### config.mk
export PLATFORM = ihp-sg13g2
export DESIGN_NAME = iir_stream_ctrl
export DESIGN_NICKNAME = d
export VERILOG_FILES = /design/src/rtl/iir_stream_ctrl.sv
export SDC_FILE = /design/constraint.sdc
export NUM_CORES = 1
export LEC_CHECK = 0
export BUFFER_PORTS_ARGS = -buffer_cell sg13g2_buf_2
export CORE_MARGIN = 25
export CORE_UTILIZATION = 60
export CTS_CLUSTER_SIZE = 5
export DETAILED_ROUTE_END_ITERATION = 10
export GPL_TIMING_DRIVEN = 0
export PLACE_DENSITY = 0.87
export SYNTH_ARGS = -nofsm -noshare
export SYNTH_HDL_FRONTEND = slang
export SYNTH_SLANG_ARGS = --single-unit
### constraint.sdc
create_clock -name clk -period 3.4 [get_ports clk]
set_input_delay 0.17 -clock clk [delete_from_list [all_inputs] [get_ports clk]]
set_output_delay 0.17 -clock clk [all_outputs]
set_load 0.005 [all_outputs]
### src/rtl/iir_stream_ctrl.sv
// iir_stream_ctrl: runs one filtering job through a 2nd-order IIR datapath.
// Clears the filter, streams a programmed number of Q2.6 samples from a
// valid/ready source (zero-stuffing on starvation), flushes the pipeline and
// presents tagged Q2.15 results with a last marker and completion pulse.
module iir_stream_ctrl #(
    parameter int IN_W       = 8,
    parameter int OUT_W      = 17,
    parameter int LATENCY    = 1,
    parameter int RST_CYCLES = 2,
    parameter int CNT_W      = 16
) (
    input  logic             clk,
    input  logic             reset_n,
    input  logic             start,
    input  logic [CNT_W-1:0] num_samples,
    output logic             busy,
    output logic             done,
    output logic             underrun,
    input  logic             s_valid,
    input  logic [IN_W-1:0]  s_data,
    output logic             s_ready,
    output logic             flt_reset_n,
    output logic [IN_W-1:0]  flt_data_in,
    input  logic [OUT_W-1:0] flt_data_out,
    output logic             m_valid,
    output logic [OUT_W-1:0] m_data,
    output logic             m_last
);

    localparam int CLR_W = (RST_CYCLES > 1) ? $clog2(RST_CYCLES) : 1;

    typedef enum logic [2:0] {
        ST_IDLE  = 3'd0,
        ST_CLEAR = 3'd1,
        ST_RUN   = 3'd2,
        ST_FLUSH = 3'd3,
        ST_FIN   = 3'd4
    } state_e;

    state_e             state_q, state_d;
    logic [CLR_W-1:0]   clr_cnt_q, clr_cnt_d;
    logic [CNT_W-1:0]   remaining_q, remaining_d;
    logic [CNT_W-1:0]   count_q, count_d;
    logic [CNT_W-1:0]   out_cnt_q, out_cnt_d;
    logic [LATENCY:0]   tag_q, tag_d;
    logic               busy_q, busy_d;
    logic               done_q, done_d;
    logic               underrun_q, underrun_d;
    logic               s_ready_q, s_ready_d;
    logic               flt_reset_n_q, flt_reset_n_d;
    logic [IN_W-1:0]    flt_data_in_q, flt_data_in_d;
    logic               m_valid_q, m_valid_d;
    logic [OUT_W-1:0]   m_data_q, m_data_d;
    logic               m_last_q, m_last_d;

    logic start_ok_s;
    logic start_zero_s;
    logic run_hs_s;
    logic clr_end_s;
    logic tag_empty_s;

    // Decode of the conditions that steer the sequencer.
    always_comb begin
        start_ok_s   = (state_q == ST_IDLE) && start && (num_samples != {CNT_W{1'b0}});
        start_zero_s = (state_q == ST_IDLE) && start && (num_samples == {CNT_W{1'b0}});
        run_hs_s     = (state_q == ST_RUN) && s_valid && s_ready_q;
        clr_end_s    = (clr_cnt_q == CLR_W'(RST_CYCLES - 1));
        tag_empty_s  = (tag_q == {(LATENCY + 1){1'b0}});
    end

    // FSM state register.
    always_ff @(posedge clk or negedge reset_n) begin
        if (!reset_n) begin
            state_q <= ST_IDLE;
        end else begin
            state_q <= state_d;
        end
    end

    // FSM next-state logic.
    always_comb begin
        state_d = state_q;
        case (state_q)
            ST_IDLE: begin
                if (start_ok_s) state_d = ST_CLEAR;
                else            state_d = ST_IDLE;
            end
            ST_CLEAR: begin
                if (clr_end_s) state_d = ST_RUN;
                else           state_d = ST_CLEAR;
            end
            ST_RUN: begin
                if (run_hs_s && (remaining_q == CNT_W'(1))) state_d = ST_FLUSH;
                else                                        state_d = ST_RUN;
            end
            ST_FLUSH: begin
                if (tag_empty_s) state_d = ST_FIN;
                else             state_d = ST_FLUSH;
            end
            ST_FIN:  state_d = ST_IDLE;
            default: state_d = ST_IDLE;
        endcase
    end

    // Output/datapath next values; every output is registered from these.
    always_comb begin
        clr_cnt_d = (state_q == ST_CLEAR) ? (clr_cnt_q + CLR_W'(1)) : {CLR_W{1'b0}};

        if (start_ok_s) begin
            remaining_d = num_samples;
            count_d     = num_samples;
            out_cnt_d   = {CNT_W{1'b0}};
            underrun_d  = 1'b0;
        end else begin
            remaining_d = run_hs_s ? (remaining_q - CNT_W'(1)) : remaining_q;
            count_d     = count_q;
            out_cnt_d   = tag_q[LATENCY] ? (out_cnt_q + CNT_W'(1)) : out_cnt_q;
            underrun_d  = ((state_q == ST_RUN) && !run_hs_s) ? 1'b1 : underrun_q;
        end

        // A starved RUN cycle still advances the filter, on a zero that carries no tag.
        tag_d         = {tag_q[LATENCY-1:0], run_hs_s};
        flt_data_in_d = run_hs_s ? s_data : {IN_W{1'b0}};

        busy_d        = (state_d != ST_IDLE);
        done_d        = (state_d == ST_FIN) || start_zero_s;
        s_ready_d     = (state_d == ST_RUN);
        flt_reset_n_d = (state_d != ST_CLEAR);

        m_valid_d = tag_q[LATENCY];
        m_data_d  = tag_q[LATENCY] ? flt_data_out : m_data_q;
        m_last_d  = tag_q[LATENCY] && ((out_cnt_q + CNT_W'(1)) == count_q);
    end

    // Registers for counters, tag pipe and all outputs.
    always_ff @(posedge clk or negedge reset_n) begin
        if (!reset_n) begin
            clr_cnt_q     <= {CLR_W{1'b0}};
            remaining_q   <= {CNT_W{1'b0}};
            count_q       <= {CNT_W{1'b0}};
            out_cnt_q     <= {CNT_W{1'b0}};
            tag_q         <= {(LATENCY + 1){1'b0}};
            busy_q        <= 1'b0;
            done_q        <= 1'b0;
            underrun_q    <= 1'b0;
            s_ready_q     <= 1'b0;
            flt_reset_n_q <= 1'b1;
            flt_data_in_q <= {IN_W{1'b0}};
            m_valid_q     <= 1'b0;
            m_data_q      <= {OUT_W{1'b0}};
            m_last_q      <= 1'b0;
        end else begin
            clr_cnt_q     <= clr_cnt_d;
            remaining_q   <= remaining_d;
            count_q       <= count_d;
            out_cnt_q     <= out_cnt_d;
            tag_q         <= tag_d;
            busy_q        <= busy_d;
            done_q        <= done_d;
            underrun_q    <= underrun_d;
            s_ready_q     <= s_ready_d;
            flt_reset_n_q <= flt_reset_n_d;
            flt_data_in_q <= flt_data_in_d;
            m_valid_q     <= m_valid_d;
            m_data_q      <= m_data_d;
            m_last_q      <= m_last_d;
        end
    end

    assign busy        = busy_q;
    assign done        = done_q;
    assign underrun    = underrun_q;
    assign s_ready     = s_ready_q;
    assign flt_reset_n = flt_reset_n_q;
    assign flt_data_in = flt_data_in_q;
    assign m_valid     = m_valid_q;
    assign m_data      = m_data_q;
    assign m_last      = m_last_q;

endmodule

After elaboration in Yosys (flattened, before gate mapping) --
Cells that the tools add are included.
Storage, ports and cells: register bits after elaboration 86, output and inout bits 32, input bits 45
Cells by class: reduce and logical (&&, ||, !) cells 18, muxes and demuxes 13, add/sub/neg operators 3, equality and inequality tests 8
Operators with widths (number):
- $mux W16 | 4
- $add A16 B1 Y16 const B | 1
- $eq A16 B1 Y1 const B | 1
- $eq A16 B16 Y1 | 1
- $logic_not A16 Y1 | 1
- $reduce_bool A16 Y1 | 1
- $sub A16 B1 Y16 const B | 1
- $pmux W3 S4 | 1
- $eq A3 B2 Y1 const B | 3
- $logic_and A1 B1 Y1 | 8
- $mux W8 | 1
- $reduce_bool A2 Y1 | 3
- $mux W1 | 5
- $eq A3 B1 Y1 const B | 1
- $eq A3 B3 Y1 const B | 1
- $logic_not A3 Y1 | 1
- $mux W3 | 1
- $ne A3 B1 Y1 const B | 1
- $reduce_bool A3 Y1 | 1
- $logic_not A2 Y1 | 1
- $mux W2 | 1
- $add A1 B1 Y1 const B | 1
- $logic_not A1 Y1 | 1
- $logic_or A1 B1 Y1 | 1

Longest topological paths before layout --
Gate-level depths: netlist (run 1).
depth in word-level cells 8, mapped depth 9, gate-level depth less buffers 7

Least setup slack after synthesis (run 1) --
OpenSTA, ideal clock, no wires.
path type register to register, start register out_cnt_q[0], end register m_last_q (netlist: m_last), arrival time 1096 ps, slack 2165 ps, data required time 3261 ps, path buffers 2, stages on the path, launching flop included 9, library setup time 139 ps, clock period less this slack 1235 ps, path through dfrbpq_1 buf_8 nand4_1 buf_4 nor4_2 mux2_1 o21ai_1 nand4_1 nor4_1
On the way: longest elaborated chain between the ends 3
RTL lines:
- from (decl) | RTL line 44 | logic [CNT_W-1:0] out_cnt_q, out_cnt_d;
- from (signal assigned) | RTL line 141 | out_cnt_q <= {CNT_W{1'b0}};
- from (signal assigned) | RTL line 156 | out_cnt_q <= out_cnt_d;
- $add A16 B1 Y16 | RTL line 132 | m_last_d = tag_q[LATENCY] && ((out_cnt_q + CNT_W'(1)) == count_q);
- $eq A16 B16 Y1 | RTL line 132
- $logic_and A1 B1 Y1 | RTL line 132
- net m_last_d | RTL line 54 | logic m_last_q, m_last_d;
- to (signal assigned) | RTL line 166 | m_last_q <= m_last_d;
- to (decl) | RTL line 54
The timed path passes the listed nets, and every way through them passes these cells. A chain may end at the register's enable or synchronous reset.

Final worst setup path (run 1) --
start register state_q[1], end register remaining_q[1]
On the way: longest elaborated chain between the ends 4, elaborated cells on any way between the ends 8
RTL lines:
- from (decl) | RTL line 40 | state_e state_q, state_d;
- from (signal assigned) | RTL line 76 | state_q <= state_d;
- $eq A3 B2 Y1 or $logic_not A3 Y1 (tied branches) | RTL line 66, 64
- $logic_and A1 B1 Y1, on equally long branches (2 in a row) | RTL line 66, 64
- $reduce_bool A2 Y1 (no source line) or $mux W16 (tied branches)
- to (signal assigned) | RTL line 139 | remaining_q <= {CNT_W{1'b0}};
- to (signal assigned) | RTL line 154 | remaining_q <= remaining_d;
- to (decl) | RTL line 42 | logic [CNT_W-1:0] remaining_q, remaining_d;
Several ways; a longest one is shown, not always the timed one.

==> impl_metrics.yaml, run 1 <==
worst_setup_path:
  reg2reg_depth: 8
  end_kind: "register"
  max_stage_delay_ns: 0.29
  cp.buffers_inverters: 4
  path_cells: "nor4_1 > and2_1 > buf_2 > buf_1 > buf_2 > buf_1 > a22oi_1 > o21ai_1"
  crit_fanout: 8
  r2r_slack_ns: 1.79
  start_kind: "register"
  criticalPathCategory: "register to register"
  critPathSlowestCell: "nor4_1"
  cp.required_ns: 3.60
  cp_top_family: "buffers and inverters"
  cp_num_cells: 8
  crit_arrival_ns: 1.81
power:
  peakVddDrop_mv: 6.54
  cellPowerDensity_mw_per_mm2: 359
  p_leak_nw: 265
sta:
  drv_slew: 0
  slew_headroom_pct: 87.9
  min_period_ns: 1.61
  worst_pin_slew_ns: 0.303
  setup_viol: 0
  setup_tns_ns: 0
  clock_skew_ns: 0.00509
  rsz0062_at_grt: "no"
  hold_viol_final: 0
  max_freq_mhz: 621
  fin_crit_sh_pct: 47.4
  drv_fanout: 1
synth:
  synth.distinct_cells: 33
  ys_ff_latch: 86
  synth_ff_type: "dfrbpq_1"
  yosysWarnings: 1
  netlist_area_mm2: 0.00755
  syn_inst: 409
  avgSynthCellArea_um2: 18.5
  yosysSeqAreaShare_pct: 55.8
  synth_nets: 454
drt:
  dr.first_iter.drc_count: 318
  vias: 3442
  dr.pass1.iters: 4
  wl_metal2_mm: 7.98
  drcViolationCount: 0
  top_layer_used: "Metal4"
  drt.antenna.violating_nets: 0
  wl_per_cell_um: 27.4
  vias_per_cell: 6.27
  dr_wl_metal3_mm: 6.32
  drt_wl_total_mm: 15.0
  wl_metal4_um: 729
placement:
  globalplace.congestion: 0.553
  postPlaceCellArea_mm2: 0.00845
  io_buffers: 76
  dp_cells: 514
  dp_hpwl_mm: 11.8
global_route:
  antenna_found_initial: 0
  grt_max_degree: 17
  grt_usage_pct: 8.00
  overflow: 0
  grt_pass1_wl_mm: 24.0
  grt_pass1_vias: 3469
status:
  failed_checks: "fanout limit"
  run_status: "complete, but fails checks"
cells_and_area:
  synthToLayoutAreaGrowth_pct: 19.6
  drive_gt1_share_pct: 19.7
  diodes: 0
  final_area_mm2: 0.00902
  stdcell_count: 549
  nets: 586
clock_tree:
  h-tree-depth: 4
  clock-sinks: 86
  insertion_delay_ns: 0.33
  cts_tree: "done"
  numCtsBuffers: 17
  clockBufferDepth: 2
  root_buffer: "buf_4"
  cts-resized-gates: 0
  path_clk_slew_ns: 0.04
floorplan:
  start_util_pct: 61.8
  rows: 29
  die_x_um: 162
  dieArea_mm2: 0.0263
  ios: 77
  coreArea_mm2: 0.0122
  n_tap_cell: 0
  die_h_um: 162
worst_hold_path:
  hold_path_class: "primary input to register"
  hold_depth: 2
job:
  cap_violations: 0
## metal layers
| metal | GRT usage, % | up-vias |
|---|---|---|
| Metal5 | 0 | - |
| Metal2 | 21.1 | 1578 |
| Metal4 | 0.225 | 0 |
| Metal3 | 11.8 | 119 |
| Metal1 | - | 1745 |
## worst reg2reg max path: stages, from the launching register on
cell      delay, ns
dfrbpq_1       0.23
nor4_1         0.29
and2_1         0.15
buf_2          0.09
buf_1          0.17
buf_2          0.15
buf_1          0.21
a22oi_1        0.13
o21ai_1        0.06
## Yosys cell counts, drive strengths merged (4+ instances only)
master,count,area [µm²]
a21oi,15,136
a22oi,7,75.9
and2,13,118
and4,4,58.1
buf,17,189
dfrbpq,86,4210
inv,22,122
mux2,28,508
nand2,32,236
nand2b,8,72.6
nand3,27,245
nand3b,6,76.2
nand4,6,65.3
nor2,38,283
nor2b,8,72.6
nor3,6,54.4
nor4,16,196
o21ai,28,254
or2,5,45.4
xnor2,15,218
xor2,15,218
## metrics by stage
stage | utilization (%) | hold WS [ns] | worst slack [ns] | power (mW)
6_report | 73.9 | 0.0273 | 1.79 | 3.24
5_1_grt | 73.9 | 0.00622 | 1.67 | 3.39
4_1_cts | 73.9 | 0.0165 | 1.77 | 3.25
3_5_place_dp | 69.2 | 0.219 | 1.62 | 2.62
3_3_place_gp | 67.5 | 0.219 | 1.88 | 2.55
2_1_floorplan | - | 0.201 | 2.17 | 2.34
## cells by family (layout without fill, tap and decap cells)
kind of cell | Yosys count | in the layout | share of synthesized area [%]
AND/OR/NAND/NOR | 174 | 174 | 21.0
flip-flops | 86 | 86 | 55.8
AO/OA/AOI/OAI | 52 | 52 | 6.54
buffers and inverters | 39 | 179 | 4.11
XOR/XNOR | 30 | 30 | 5.77
multiplexers | 28 | 28 | 6.73
## final timing paths
kind | start | to
worst max-delay path | state_q[1] | remaining_q[1]
worst min-delay path | flt_data_out[4] | m_data[4]
worst max register to register | state_q[1] | remaining_q[1]
worst min register to register | tag_q[1] | m_valid
max in group asynchronous | reset_n | m_valid
min in group asynchronous | reset_n | out_cnt_q[7]
## final cells by class
class | instances | area, µm²
flip-flops and latches | 86 | 4210
fillers | 501 | 3180
plain buffers | 17 | 189
clock buffers | 17 | 392
multi-input cells | 284 | 3020
clock inverters | 10 | 54.4
inverters | 22 | 122
repair buffers | 113 | 1030
## timing repair
item | CTS | global route
setup buffers | 0 | 0
hold endpoints to repair | 8 | 0
hold buffers | 8 | 0
## report_power, final
| part | switching (mW) | internal, mW | total [mW] |
|---|---|---|---|
| Combinational | 0.342 | 0.340 | 0.682 |
| Sequential | 0.145 | 1.79 | 1.93 |
| Clock | 0.259 | 0.363 | 0.622 |
## cell usage in the layout (no fill, tap or decap)
| cell type | netlist | layout |
|---|---|---|
| or4_1 | 1 | 1 |
| nand2_1 | 31 | 31 |
| nor2_2 | 2 | 2 |
| inv_2 | 1 | 1 |
| buf_4 | 1 | 2 |
| buf_1 | 8 | 37 |
| buf_2 | 5 | 81 |
| nor2b_1 | 8 | 8 |
| or3_1 | 2 | 2 |
| and4_1 | 4 | 4 |
| dfrbpq_1 | 86 | 86 |
| nor2_1 | 36 | 36 |
| buf_8 | 3 | 19 |
| nand4_1 | 6 | 6 |
| and2_1 | 13 | 13 |
| nor3_1 | 6 | 6 |
| and3_1 | 2 | 2 |
| xor2_1 | 15 | 15 |
| xnor2_1 | 15 | 15 |
| nand3_1 | 27 | 27 |
| nor4_1 | 14 | 14 |
| o21ai_1 | 28 | 28 |
| a21oi_1 | 15 | 15 |
| nand2_2 | 1 | 1 |
| nor4_2 | 2 | 2 |
| dlygate4sd3_1 | 0 | 8 |
| inv_1 | 21 | 31 |
| a21o_1 | 1 | 1 |
| nand3b_1 | 6 | 6 |
| mux2_1 | 28 | 28 |
| nand2b_1 | 8 | 8 |
| a22oi_1 | 7 | 7 |
| a221oi_1 | 1 | 1 |
| or2_1 | 5 | 5 |
## sequential cells by signal (all words and copies together), names as in the netlist
name	flops
m_data	17
count_q	16
out_cnt_q	16
remaining_q	16
flt_data_in	8
state_q	3
tag_q	2
busy	1
clr_cnt_q	1
done	1
flt_reset_n	1
m_last	1
m_valid	1
s_ready	1
underrun	1
Note: power is estimated with default switching activity, not from simulation.
==> run 2, diff against run 1 <==
--- a/config.mk
+++ b/config.mk
@@ -7,11 +7,11 @@
 export LEC_CHECK = 0
 export BUFFER_PORTS_ARGS = -buffer_cell sg13g2_buf_2
 export CORE_MARGIN = 25
-export CORE_UTILIZATION = 60
+export CORE_UTILIZATION = 51
 export CTS_CLUSTER_SIZE = 5
 export DETAILED_ROUTE_END_ITERATION = 10
 export GPL_TIMING_DRIVEN = 0
-export PLACE_DENSITY = 0.87
+export PLACE_DENSITY = 0.78
 export SYNTH_ARGS = -nofsm -noshare
 export SYNTH_HDL_FRONTEND = slang
 export SYNTH_SLANG_ARGS = --single-unit
==> constraint.sdc (replaced) <==
create_clock -name clk -period 1.4 [get_ports clk]
set_input_delay 0.07 -clock clk [delete_from_list [all_inputs] [get_ports clk]]
set_output_delay 0.07 -clock clk [all_outputs]
set_load 0.005 [all_outputs]
==> impl_metrics.yaml, run 2 (synthesis results as in run 1) <==
status:
  run_status: "complete, but fails checks"
  failed_checks: "fanout limit"
cells_and_area:
  final_cell_mix: "buf_2 (84), dfrbpq_1 (75), buf_1 (42), dlygate4sd3_1 (42), nor2_1 (35)"
  synthToLayoutAreaGrowth_pct: 29.5
  final_area_mm2: 0.00977
  nets: 631
  layout_commonest_cell: "buf_2"
  n_fill_cell: 651
  largest_register_ffs: 17
  diodes: 0
  final_core_util_pct: 68.9
  drive_gt1_share_pct: 21.9
placement:
  postPlaceCellArea_mm2: 0.00844
  dp_hpwl_mm: 12.1
  globalplace.congestion: 0.522
  io_buffers: 76
  dp_slack_ns: -0.243
sta:
  worst_slack_ns: 0.0414
  slew_headroom_pct: 88.1
  fin_crit_sh_pct: 97.0
  setup_viol: 0
  drv_slew: 0
  drv_fanout: 1
  min_period_ns: 1.36
  hold_viol_final: 0
  worst_pin_slew_ns: 0.298
  whs_ns: 0.0744
  rsz0062_at_grt: "yes"
  max_freq_mhz: 736
  clock_skew_ns: 0.00407
clock_tree:
  insertion_delay_ns: 0.34
  numCtsBuffers: 17
  clockBufferDepth: 2
  h-tree-depth: 4
  root_buffer: "buf_4"
  cts_tree: "done"
  clock-sinks: 86
  path_clk_slew_ns: 0.04
power:
  p_leak_nw: 349
  cellPowerDensity_mw_per_mm2: 819
  peakVddDrop_mv: 8.89
  finalPower_mw: 8.01
global_route:
  grt_usage_pct: 7.68
  use_metal4_pct: 0.0774
  grt_pass1_vias: 3598
  antenna_found_initial: 0
  grt_max_degree: 17
  grt.metal2_usage_pct: 19.9
  grt_pass1_wl_mm: 25.1
  overflow: 0
  grt.busiest_layer: "Metal2"
  gr-usage-metal3_pct: 11.6
drt:
  vias: 3648
  drt.antenna.violating_nets: 0
  drt_wl_total_mm: 16.6
  vias_per_cell: 6.14
  drcViolationCount: 0
  dr.pass1.iters: 4
  dr.first_iter.drc_count: 300
  wl_per_cell_um: 27.9
floorplan:
  die_x_um: 172
  start_util_pct: 53.3
  n_tap_cell: 0
  rows: 31
  coreArea_mm2: 0.0142
  ios: 77
  dieArea_mm2: 0.0295
  die_h_um: 172
worst_setup_path:
  end_kind: "register"
  critPathSlowestCell: "dfrbpq_2"
  crit_fanout: 5
  criticalPathCategory: "register to register"
  crit_arrival_ns: 1.55
  cp.required_ns: 1.59
  path_cells: "buf_16 > nand4_1 > buf_4 > buf_1 > nor3_1 > mux2_1 > a21oi_1 > nor2_1 > nor4_2"
  max_stage_delay_ns: 0.22
  start_kind: "register"
job:
  cap_violations: 0
worst_hold_path:
  hold_path_class: "primary input to async pin"
run 2: path summary, 6_finish.rpt:
check | endpoint | start | slack (ns) | cells after the start
max | m_last | out_cnt_q[0] | 0.04 | 9
min | out_cnt_q[9] | reset_n | 0.07 | 2
max reg2reg | m_last | out_cnt_q[0] | 0.04 | 9
min reg2reg | tag_q[1] | tag_q[0] | 0.24 | 0
max in group asynchronous | m_data[10] | reset_n | 0.51 | 5
min in group clk | done | num_samples[3] | 0.08 | 5
run 2: per-layer routing:
layer   vias up  wire length (µm)
Metal1     1842                 -
Metal2     1655              8960
Metal3      149              6860
Metal4        2               745
Metal5        -                12
run 2: critical path: cells and delay by family, from the launching register on:
kind,cells,cell delay [ns]
DFF,1,0.22
AOI/OAI and AO/OA,1,0.08
buffers and inverters,3,0.28
muxes,1,0.19
and+or+nand+nor,4,0.44
run 2: cell type report:
class / count / area, µm² / area share [%]
sequential: 86 / 4230 / 43.3
multi-input combinational: 284 / 3060 / 31.4
timing repair buffer: 161 / 1770 / 18.1
clock buffer: 17 / 392 / 4.01
buffer: 14 / 132 / 1.36
inverter: 22 / 125 / 1.28
clock inverter: 10 / 54.4 / 0.557
run 2: where the power goes:
group,switching (mW),internal (mW)
combinational,0.847,0.913
clock,0.640,0.884
sequential,0.376,4.35
total,1.86,6.15
run 2: timing repair:
item	in CTS	in global routing
setup buffers	5	10
endpoints found under the setup margin	40	39
pin swaps	6	5
endpoints found under the hold margin	56	0
resized for setup	14	17
hold buffers	42	0
run 2: per-stage QoR:
step | instances | TNS (ns)
after floorplan | 409 | 0
after global placement | 485 | -0.0888
after detailed placement | 513 | -6.07
after CTS | 587 | -0.00520
after global routing | 594 | -0.111
final | 594 | 0
==> run 3, diff against run 2 <==
--- a/config.mk
+++ b/config.mk
@@ -11,7 +11,7 @@
 export CTS_CLUSTER_SIZE = 5
 export DETAILED_ROUTE_END_ITERATION = 10
 export GPL_TIMING_DRIVEN = 0
-export PLACE_DENSITY = 0.78
+export PLACE_DENSITY = 0.85
 export SYNTH_ARGS = -nofsm -noshare
 export SYNTH_HDL_FRONTEND = slang
 export SYNTH_SLANG_ARGS = --single-unit
==> impl_metrics.yaml, run 3 (synthesis results as in run 1) <==
status:
  run_status: "complete, but fails checks"
  failed_checks: "fanout limit, setup timing"
cells_and_area:
  final_cell_mix: "buf_2 (85), dfrbpq_1 (79), buf_1 (42), dlygate4sd3_1 (42), nor2_1 (36)"
  diodes: 0
  largest_register_ffs: 17
  stdcell_count: 599
  synthToLayoutAreaGrowth_pct: 30.5
  nets: 636
  drive_gt1_share_pct: 22.7
  final_area_mm2: 0.00985
  final_core_util_pct: 69.5
  layout_commonest_cell: "buf_2"
placement:
  dp_cells: 513
  globalplace.congestion: 0.543
  io_buffers: 76
  postPlaceCellArea_mm2: 0.00844
  dp_hpwl_mm: 12.1
worst_setup_path:
  crit_arrival_ns: 1.62
  start_kind: "register"
  criticalPathCategory: "register to register"
  end_kind: "register"
  crit_fanout: 8
  cp.required_ns: 1.59
drt:
  vias: 3948
  vias_per_cell: 6.59
  dr.pass1.iters: 5
  drt_wl_total_mm: 18.5
  wl_metal4_mm: 1.57
  dr.first_iter.drc_count: 436
  drcViolationCount: 0
  wl_per_cell_um: 30.8
  drt.antenna.violating_nets: 0
  dr_wl_metal3_mm: 7.39
  wl_metal2_mm: 9.52
sta:
  clock_skew_ns: 0.00770
  fin_crit_sh_pct: 102
  worst_slack_ns: -0.0319
  slew_headroom_pct: 86.0
  drv_fanout: 1
  drv_slew: 0
  setup_viol: 4
  rsz0062_at_grt: "yes"
  worst_pin_slew_ns: 0.351
  min_period_ns: 1.43
  hold_viol_final: 0
  max_freq_mhz: 698
clock_tree:
  clockBufferDepth: 2
  h-tree-depth: 4
  path_clk_slew_ns: 0.03
  cts_tree: "done"
  clock-sinks: 86
  root_buffer: "buf_4"
  numCtsBuffers: 17
  insertion_delay_ns: 0.34
floorplan:
  coreArea_mm2: 0.0142
  ios: 77
  dieArea_mm2: 0.0295
  die_x_um: 172
  n_tap_cell: 0
  start_util_pct: 53.3
  die_h_um: 172
  rows: 31
global_route:
  grt_pass1_vias: 3672
  grt_max_degree: 17
  grt_pass1_wl_mm: 26.7
  overflow: 0
  grt_usage_pct: 8.17
  antenna_found_initial: 0
power:
  peakVddDrop_mv: 10.1
  p_leak_nw: 361
  finalPower_mw: 8.19
  cellPowerDensity_mw_per_mm2: 832
job:
  cap_violations: 0
worst_hold_path:
  hold_path_class: "primary input to register"
-- run 3: final timing paths --
path                            slack (ns)  cells after the start             from           to
min in group asynchronous             0.22                      3          reset_n    m_data[9]
worst max-delay path                 -0.03                      8       state_q[2]  count_q[10]
worst max register to register       -0.03                      8       state_q[2]  count_q[10]
worst min-delay path                  0.12                      5  num_samples[14]         done
worst min register to register        0.23                      0         tag_q[1]      m_valid
max in group asynchronous             0.57                      5          reset_n     tag_q[0]
-- run 3: area by class of cell --
class / instances / area [µm²]
Sequential cell: 86 / 4230
Fill cell: 562 / 4330
Inverter: 22 / 125
Buffer: 16 / 172
Multi-Input combinational cell: 284 / 3090
Clock buffer: 17 / 392
Timing Repair Buffer: 164 / 1790
Clock inverter: 10 / 54.4
-- run 3: repair_timing --
action,CTS,global route
resized for setup,11,27
hold buffers,42,0
pin swaps,6,10
setup endpoints to repair,43,48
cloned,0,0
hold endpoints to repair,56,0
setup buffers,3,15
-- run 3: metal layers --
layer / up-vias / share of wire (%) / track usage, %
Metal3: 235 / 40 / 11.6
Metal4: 0 / 8.5 / 0.789
Metal5: - / 0 / 0
Metal2: 1868 / 52 / 21.5
Metal1: 1845 / - / -
-- run 3: power breakdown --
| group | switching [mW] | internal (mW) |
|---|---|---|
| Clock | 0.654 | 0.883 |
| Sequential | 0.406 | 4.35 |
| Combinational | 0.961 | 0.941 |
| Total | 2.02 | 6.17 |
-- run 3: critical path, stage by stage, from the launching register on --
cell	delay, ns
dfrbpq_2	0.23
nor4_2	0.22
and2_1	0.14
buf_2	0.10
buf_4	0.13
buf_2	0.11
buf_4	0.13
nand2_1	0.14
o21ai_1	0.08
-- run 3: per-stage QoR --
stage / setup TNS, ns / setup WS, ns / hold slack (ns)
floorplan: 0 / 0.165 / 0.157
global placement: -0.0540 / -0.0540 / 0.221
detailed placement: -7.81 / -0.255 / 0.221
CTS: -0.0111 / -0.0111 / 0.0774
global route: -0.462 / -0.0710 / 0.109
finish: -0.101 / -0.0319 / 0.123
